**config.mk**
```make
export PLATFORM = ihp-sg13g2
export DESIGN_NAME = riscv_csr_arbiter
export DESIGN_NICKNAME = d
export VERILOG_FILES = /design/src/rtl/riscv_csr_arbiter.sv
export SDC_FILE = /design/constraint.sdc
export NUM_CORES = 1
export LEC_CHECK = 0
export BUFFER_PORTS_ARGS = -buffer_cell sg13g2_buf_4
export CAP_MARGIN = 15
export CELL_PAD_IN_SITES_DETAIL_PLACEMENT = 1
export CELL_PAD_IN_SITES_GLOBAL_PLACEMENT = 1
export CORE_AREA = 17 17 168 171
export DETAILED_ROUTE_END_ITERATION = 12
export DIE_AREA = 0 0 185 188
export PLACE_DENSITY = 0.84
export SETUP_SLACK_MARGIN = 0.2
export SLEW_MARGIN = 30
export SYNTH_ARGS = -nofsm -noshare
export SYNTH_HDL_FRONTEND = slang
export SYNTH_SLANG_ARGS = --single-unit
export TNS_END_PERCENT = 100
```
**constraint.sdc**
```tcl
create_clock -name clk -period 1.13 [get_ports clk]
set_input_delay 0.0565 -clock clk [delete_from_list [all_inputs] [get_ports clk]]
set_output_delay 0.0565 -clock clk [all_outputs]
set_load 0.005 [all_outputs]
```
**src/rtl/riscv_csr_arbiter.sv**
```systemverilog
// riscv_csr_arbiter: shares the CSR port between the core (priority) and a valid/ready debug requester with a starvation-forced debug slot; define RISCV_CSR_ARB_DEBUG_WRITE_EN to let debug write codes through
module riscv_csr_arbiter #(
  parameter int STARVE_LIMIT = 16
) (
  input  logic        clk,
  input  logic        clk__enable,
  input  logic        reset,
  input  logic [2:0]  core_csr_access__access,
  input  logic [11:0] core_csr_access__address,
  input  logic [31:0] core_csr_write_data,
  output logic [31:0] core_csr_data__read_data,
  output logic        core_csr_data__illegal_access,
  output logic        core_stall,
  input  logic        dbg_req_valid,
  output logic        dbg_req_ready,
  input  logic [2:0]  dbg_req_access,
  input  logic [11:0] dbg_req_address,
  input  logic [31:0] dbg_req_data,
  output logic        dbg_resp_valid,
  input  logic        dbg_resp_ready,
  output logic [31:0] dbg_resp_data,
  output logic        dbg_resp_illegal,
  output logic [2:0]  csr_access__access,
  output logic [11:0] csr_access__address,
  output logic [31:0] csr_write_data,
  input  logic [31:0] csr_data__read_data,
  input  logic        csr_data__illegal_access,
  output logic        dbg_grant
);
  typedef enum logic [1:0] {IDLE, WAIT, FORCE, RESP} state_t;
  localparam logic [7:0] LIM = 8'(STARVE_LIMIT - 1);
  state_t state, state_nx;
  logic [2:0] req_access;
  logic [11:0] req_address;
  logic [31:0] req_data;
  logic [7:0] starve_count;
  logic [31:0] resp_data;
  logic resp_illegal;
  logic core_busy;
  logic [2:0] dbg_code;
  logic dbg_forced_ill;
  assign core_busy = core_csr_access__access != 3'd0;
`ifdef RISCV_CSR_ARB_DEBUG_WRITE_EN
  assign dbg_code = req_access == 3'd0 ? 3'd2 : req_access;
  assign dbg_forced_ill = 1'b0;
`else
  assign dbg_code = 3'd2;
  assign dbg_forced_ill = req_access != 3'd0 && req_access != 3'd2;
`endif
  always_ff @(posedge clk) begin
    if (reset) begin
      state <= IDLE;
      starve_count <= '0;
      resp_data <= '0;
      resp_illegal <= 1'b0;
    end else if (clk__enable) begin
      state <= state_nx;
      if (state == IDLE && dbg_req_valid)
        starve_count <= '0;
      else if (state == WAIT && core_busy)
        starve_count <= starve_count + 8'd1;
      if (dbg_grant) begin
        resp_data <= csr_data__read_data;
        resp_illegal <= csr_data__illegal_access | dbg_forced_ill;
      end
    end
  end
  always_ff @(posedge clk) begin
    if (clk__enable && dbg_req_ready && dbg_req_valid) begin
      req_access <= dbg_req_access;
      req_address <= dbg_req_address;
      req_data <= dbg_req_data;
    end
  end
  always_comb begin
    state_nx = state;
    case (state)
      IDLE:  state_nx = dbg_req_valid ? WAIT : IDLE;
      WAIT:  state_nx = !core_busy ? RESP : starve_count == LIM ? FORCE : WAIT;
      FORCE: state_nx = RESP;
      RESP:  state_nx = dbg_resp_ready ? IDLE : RESP;
    endcase
  end
  assign dbg_req_ready = !reset && state == IDLE;
  assign dbg_resp_valid = !reset && state == RESP;
  assign core_stall = !reset && state == FORCE;
  assign dbg_grant = !reset && (state == FORCE || (state == WAIT && !core_busy));
  assign csr_access__access = reset ? 3'd0 : dbg_grant ? dbg_code : core_csr_access__access;
  assign csr_access__address = dbg_grant ? req_address : core_csr_access__address;
  assign csr_write_data = dbg_grant ? req_data : core_csr_write_data;
  assign core_csr_data__read_data = dbg_grant ? 32'd0 : csr_data__read_data;
  assign core_csr_data__illegal_access = !dbg_grant && csr_data__illegal_access;
  assign dbg_resp_data = resp_data;
  assign dbg_resp_illegal = resp_illegal;
endmodule

```
==> results.toml, run 1 <==
[run_status]
outcome = "finished, violations left"
violations = "max-fanout violations, negative setup slack"

[worst_setup_path]
critPathBufInv = 6
crit_family = "buffers and inverters"
end_kind = "output port"
worstSetupPathType = "flip-flop to output port"
arrival_ps = 1440
worst_path_max_delay_cell = "dfrbpq_2"
cp_common_cell = "buf_1"
cpPeakStageDelay_ps = 200
cp_max_fo = 7
cp.required_ps = 1070
path_cells = "nor2b_2 -> nand3b_1 -> a21oi_2 -> buf_1 -> buf_1 -> buf_2 -> buf_16 -> buf_1 -> nor2b_2 -> buf_4"
worstSetupStartpointType = "flip-flop"

[synthesis]
synth_area_um2 = 8500
synth_cells = 387
ys.flop_type = "dfrbpq_1"
synth.area.top_cells = "dfrbpq_1 51%, mux2_1 27%, nor2b_1 7.2%"
syn_area_per_cell_um2 = 22.0
synth.distinct_cells = 28
seq_area_frac_synth = 0.513
synth_area_leader_cell = "dfrbpq_1"
synth.most_common_cell = "mux2_1"
synth_top_area_frac = 0.513
ys_top_cells_by_count = "125 x mux2_1, 89 x dfrbpq_1, 67 x nor2b_1, 13 x buf_8, 12 x a21oi_1"
ys.warnings.count = 1
yosys_register_bits = 89

[sta]
slew_headroom = 0.893
clock_skew_ps = 4.64
final_max_slew_viol_count = 0
drv_fanout = 1
rsz0062_at_grt = "true"
post-route-period-util = 1.33
fin_ws_ps = -370
min_period_ps = 1500
final-hold-violation-count = 0
tightest_slew_ps = 269
setup_viol = 119
fmax_ghz = 0.667

[placement]
io_buffers = 247
hpwl_um = 19500
gp_congestion = 0.579
preCtsSetupSlack_ps = -92.0
place_inst = 747

[die]
initial_core_util = 0.373
die_area_um2 = 34800
ios = 249
die_h_um = 188
rows = 40
die_w_um = 185
well_tap_count = 0
coreArea_um2 = 22800

[global_route]
grt_use_total = 0.119
antenna_found_initial = 0
gr-total-overflow = 0
grt_pass1_vias = 5154
grt_max_degree = 17
grt_pass1_wl_um = 45000

[power_and_ir_drop]
report.power.total_mw = 9.72
leakagePower_nw = 505
peakVddDrop_uv = 6810
power_density_nw_per_um2 = 588

[routing]
vias_per_cell = 5.40
drtIter0Drc = 312
drt_first_pass_iters = 4
drc = 0
vias = 4785
ant_nets = 0
drt_wl_total_um = 33500
wire_per_inst_um = 37.8

[clock_network]
cts_num_sinks = 89
clk_latency_ps = 300
cts_buffer_depth = 2
h-tree-depth = 4
clk_pin_slew_ps = 30
clockRootBuffer = "buf_8"
cts_tree = "done"
cts_buffers = 17

[cells_and_area]
syn_to_final_growth_pct = 94.7
stdcell_count = 886
drive_gt1_frac = 0.428
antenna_cells = 0
final_util = 0.726
final_nets = 1013

[run]
cap_violations = 0

[min_path]
hold_class = "primary input to flip-flop"
cells in the final DEF, fill, tap and decap left out:
master,synthesis,final
a221oi_1,2,2
nand2b_1,2,2
nand2_2,0,1
and3_1,2,2
dfrbpq_2,0,3
o21ai_1,2,2
nor2_1,10,8
nor2b_1,67,35
inv_2,0,1
tiehi,1,89
a21o_2,0,1
a21o_1,6,5
a21oi_2,0,3
dlygate4sd3_1,0,78
nor4_1,1,1
nand3b_1,2,2
buf_4,2,241
dfrbpq_1,89,86
or4_1,1,1
and2_1,6,5
and4_2,0,1
nor3_2,0,2
nor2_2,0,2
mux2_1,125,125
buf_2,4,11
nand3_1,7,7
nand4_1,1,1
a21oi_1,12,9
nor2b_2,1,33
nand2_1,4,3
buf_1,8,25
inv_1,11,17
or3_1,2,2
buf_16,3,39
and2_2,0,1
buf_8,13,40
path summary, 6_finish.rpt:
check                  from                          end  slack [ps]  depth (start not counted)
max                state[0]  core_csr_data__read_data[4]        -370                         10
min          dbg_resp_ready                     state[1]          50                          4
max reg2reg        state[0]             dbg_resp_data[8]        -230                          9
min reg2reg  req_address[6]               req_address[6]         320                          1
repair_timing:
action	4_1_cts	5_1_grt
endpoints found under the hold margin	78	0
hold buffers	78	0
resized for setup	105	53
pin swaps	7	15
setup buffers	22	15
setup endpoints to repair	172	173
area by class of cell:
cell class,count,area [um2]
inverter,11,61.7
sequential,89,4370
multi-input combinational,256,3670
clock inverter,7,38.1
tie,89,646
fill,1235,6250
clock buffer,17,749
timing repair buffer,417,7020
state kept, by name (all words and copies together) (netlist names):
register / count
dbg_resp_illegal: 1
dbg_resp_data: 32
req_data: 32
req_address: 12
state: 2
starve_count: 8
req_access: 2
metrics by stage:
step | setup TNS, ps | cell area, um2 | hold WS (ps)
finish | -32900 | 16500 | 50.2
global route | -42590 | 16500 | 51.4
CTS | -20770 | 16000 | 28.6
detailed placement | -4270 | 12800 | 253
global placement | -343 | 12800 | 251
floorplan | 0 | 9240 | 171
worst min-delay path, stage by stage:
cell	delay, ps
buf_4	70
nand3_1	80
nand2_1	50
a21oi_1	60
power by group:
part / switching [mW] / internal (mW)
clock: 1.08 / 2.14
combinational: 0.507 / 1.01
sequential: 0.206 / 4.79
metal layers:
metal | vias up | global-route usage | wire, um
Metal5 | - | 0 | 0
Metal1 | 2313 | - | -
Metal3 | 114 | 0.168 | 13100
Metal2 | 2358 | 0.317 | 19500
Metal4 | 0 | 0.00563 | 897
cells by family after synthesis:
group,after synthesis,share of synthesized area
DFF,89,0.513
and+or+nand+nor,109,0.118
muxes,125,0.267
other,1,0.000854
AOI/OAI and AO/OA,22,0.0273
buffers and inverters,41,0.0737
Note: power is estimated with default switching activity, not from simulation.
==> run 2, diff against run 1 <==
==> constraint.sdc (replaced) <==
create_clock -name clk -period 1.13 [get_ports clk]
set_input_delay 0.226 -clock clk [delete_from_list [all_inputs] [get_ports clk]]
set_output_delay 0.226 -clock clk [all_outputs]
set_load 0.005 [all_outputs]
==> run 2 against run 1 <==
Net effect:
- the flow still finishes with violations (max-fanout violations, negative setup slack)
- sequential power fell by 0.8%
- sequential share of layout area rose by 4.8 points
- critical path type unchanged
- routed wire length fell by 30%
- non-clock buffer count fell by 97
- register-to-register slack improved by 90 ps
- setup slack got worse by 76 ps
- final area fell by 15%
- count of clock-buffer cells in the layout did not move
- maximum frequency fell by 4.8%
- critical path depth fell by 3
- clock power fell by 3%
- largest power group unchanged
==> results.toml, run 2 (same netlist as run 1, synthesis figures left out) <==
[power_and_ir_drop]
leakagePower_nw = 608
p_seq_frac = 0.540
comb_power_share = 0.120
peakVddDrop_uv = 5490
swShare = 0.163
power_density_nw_per_um2 = 655
switchingPower_mw = 1.49
intPower_mw = 7.68
power_frac_clock = 0.340

[global_route]
grt_use_total = 0.0887
grt_max_degree = 17
grt_pass1_wl_um = 34600
antenna_found_initial = 0
gr-total-overflow = 0
grt_pass1_vias = 4405

[cells_and_area]
fillers = 1397
layout_common_cells = "247 x buf_4, 125 x mux2_1, 89 x tiehi"
final_nets = 916
fin_area_um2 = 14000
seqCellArea_um2 = 4370
stdcell_count = 789
multi_input_area_um2 = 3550
drive_gt1_frac = 0.403
layout_commonest_cell = "buf_4"
syn_to_final_growth_pct = 64.8
antenna_cells = 0

[die]
die_h_um = 188
initial_core_util = 0.373
ios = 249
coreArea_um2 = 22800
rows = 40
well_tap_count = 0
die_area_um2 = 34800
die_w_um = 185

[routing]
vias_per_cell = 4.92
drt_first_pass_iters = 4
vias = 3883
wire_per_inst_um = 29.9
wl_metal3_um = 10200
drtIter0Drc = 137
drt_wl_total_um = 23600
metal2_length_um = 13200
metal4WireLength_um = 169
ant_nets = 0
drc = 0

[worst_setup_path]
worstSetupPathType = "flip-flop to output port"
cp.required_ps = 900
r2r_start = "state[0]"
reg2reg_to = "dbg_resp_data[4]"
rr_worst_depth = 7
worstSetupStartpointType = "flip-flop"
cp_max_fo = 8
reg2reg_slack_ps = -140
end_kind = "output port"
arrival_ps = 1350

[run]
cap_violations = 0

[sta]
clock_skew_ps = 8.13
min_period_ps = 1580
rsz0062_at_grt = "true"
final-hold-violation-count = 0
drv_fanout = 1
setup_viol = 123
fin_ws_ps = -446
fmax_ghz = 0.635
final_max_slew_viol_count = 0
post-route-period-util = 1.39
slew_headroom = 0.901
tightest_slew_ps = 249

[clock_network]
cts_tree = "done"
cts_hold_buf = 0
cts_buffer_depth = 2
cts_buffers = 17
clk_latency_ps = 290
h-tree-depth = 4
clockRootBuffer = "buf_8"
clk_pin_slew_ps = 30
cts_num_sinks = 89

[placement]
gp_congestion = 0.593
preCtsSetupSlack_ps = -237
place_inst = 752
io_buffers = 247
hpwl_um = 19800
post_dp_cell_area_um2 = 12800

[min_path]
hold_class = "primary input to flip-flop"
whs_endpoint = "req_data[23]"
min-delay-start = "dbg_req_data[23]"
hold_depth = 2

[run_status]
violations = "max-fanout violations, negative setup slack"
outcome = "finished, violations left"
-- run 2: final cells by class --
class,count,share of cell area
Multi-Input combinational cell,256,0.253
Timing Repair Buffer,320,0.328
Clock inverter,7,0.00272
Inverter,11,0.00440
Tie cell,89,0.0461
Clock buffer,17,0.0535
Sequential cell,89,0.312
-- run 2: routing by layer --
| metal | share of wire | track usage |
|---|---|---|
| Metal5 | 0.000042 | 0 |
| Metal4 | 0.0072 | 0 |
| Metal3 | 0.43 | 0.141 |
| Metal2 | 0.56 | 0.222 |
-- run 2: repair_timing --
action | in CTS | in global routing
hold endpoints to repair | 0 | 0
setup buffers | 4 | 9
resized for setup | 39 | 10
setup endpoints to repair | 172 | 172
pin swaps | 9 | 7
-- run 2: worst max path at each step --
stage / from / to / slack [ps] / depth (start not counted)
after floorplan: core_csr_access__access[0] / csr_access__address[0] / 40 / 6
after global placement: core_csr_access__access[0] / core_csr_data__read_data[9] / -230 / 8
after detailed placement: core_csr_access__access[0] / core_csr_data__read_data[28] / -240 / 8
after CTS: state[0] / csr_access__address[0] / -460 / 7
after global routing: state[0] / csr_write_data[30] / -540 / 7
final: state[0] / csr_access__address[0] / -450 / 7
-- run 2: power groups by stage --
stage                     sequential, mW  clock [mW]  combinational (mW)
after floorplan                     4.91           0               0.498
after global placement              4.97           0                1.01
after detailed placement            4.98           0                1.05
after CTS                           4.95        3.19                1.10
after global routing                4.98        3.31                1.19
final                               4.95        3.12                1.10
-- run 2: metrics by stage --
stage | setup TNS (ps) | power [mW] | util | hold slack (ps)
2_1_floorplan | 0 | 5.41 | - | 298
4_1_cts | -34430 | 9.23 | 0.610 | 98.6
5_1_grt | -45750 | 9.48 | 0.615 | 83.1
3_3_place_gp | -21500 | 5.99 | 0.562 | 309
6_report | -35780 | 9.17 | 0.615 | 123
3_5_place_dp | -22960 | 6.04 | 0.562 | 314
-- run 2: worst max-delay path, cell delays in order, from the launching register on --
cell and delay [ps]:
dfrbpq_2 190, nor2b_2 130, nand3b_1 130, a21oi_2 130, buf_8 130, buf_2 100
mux2_1 170, buf_4 80
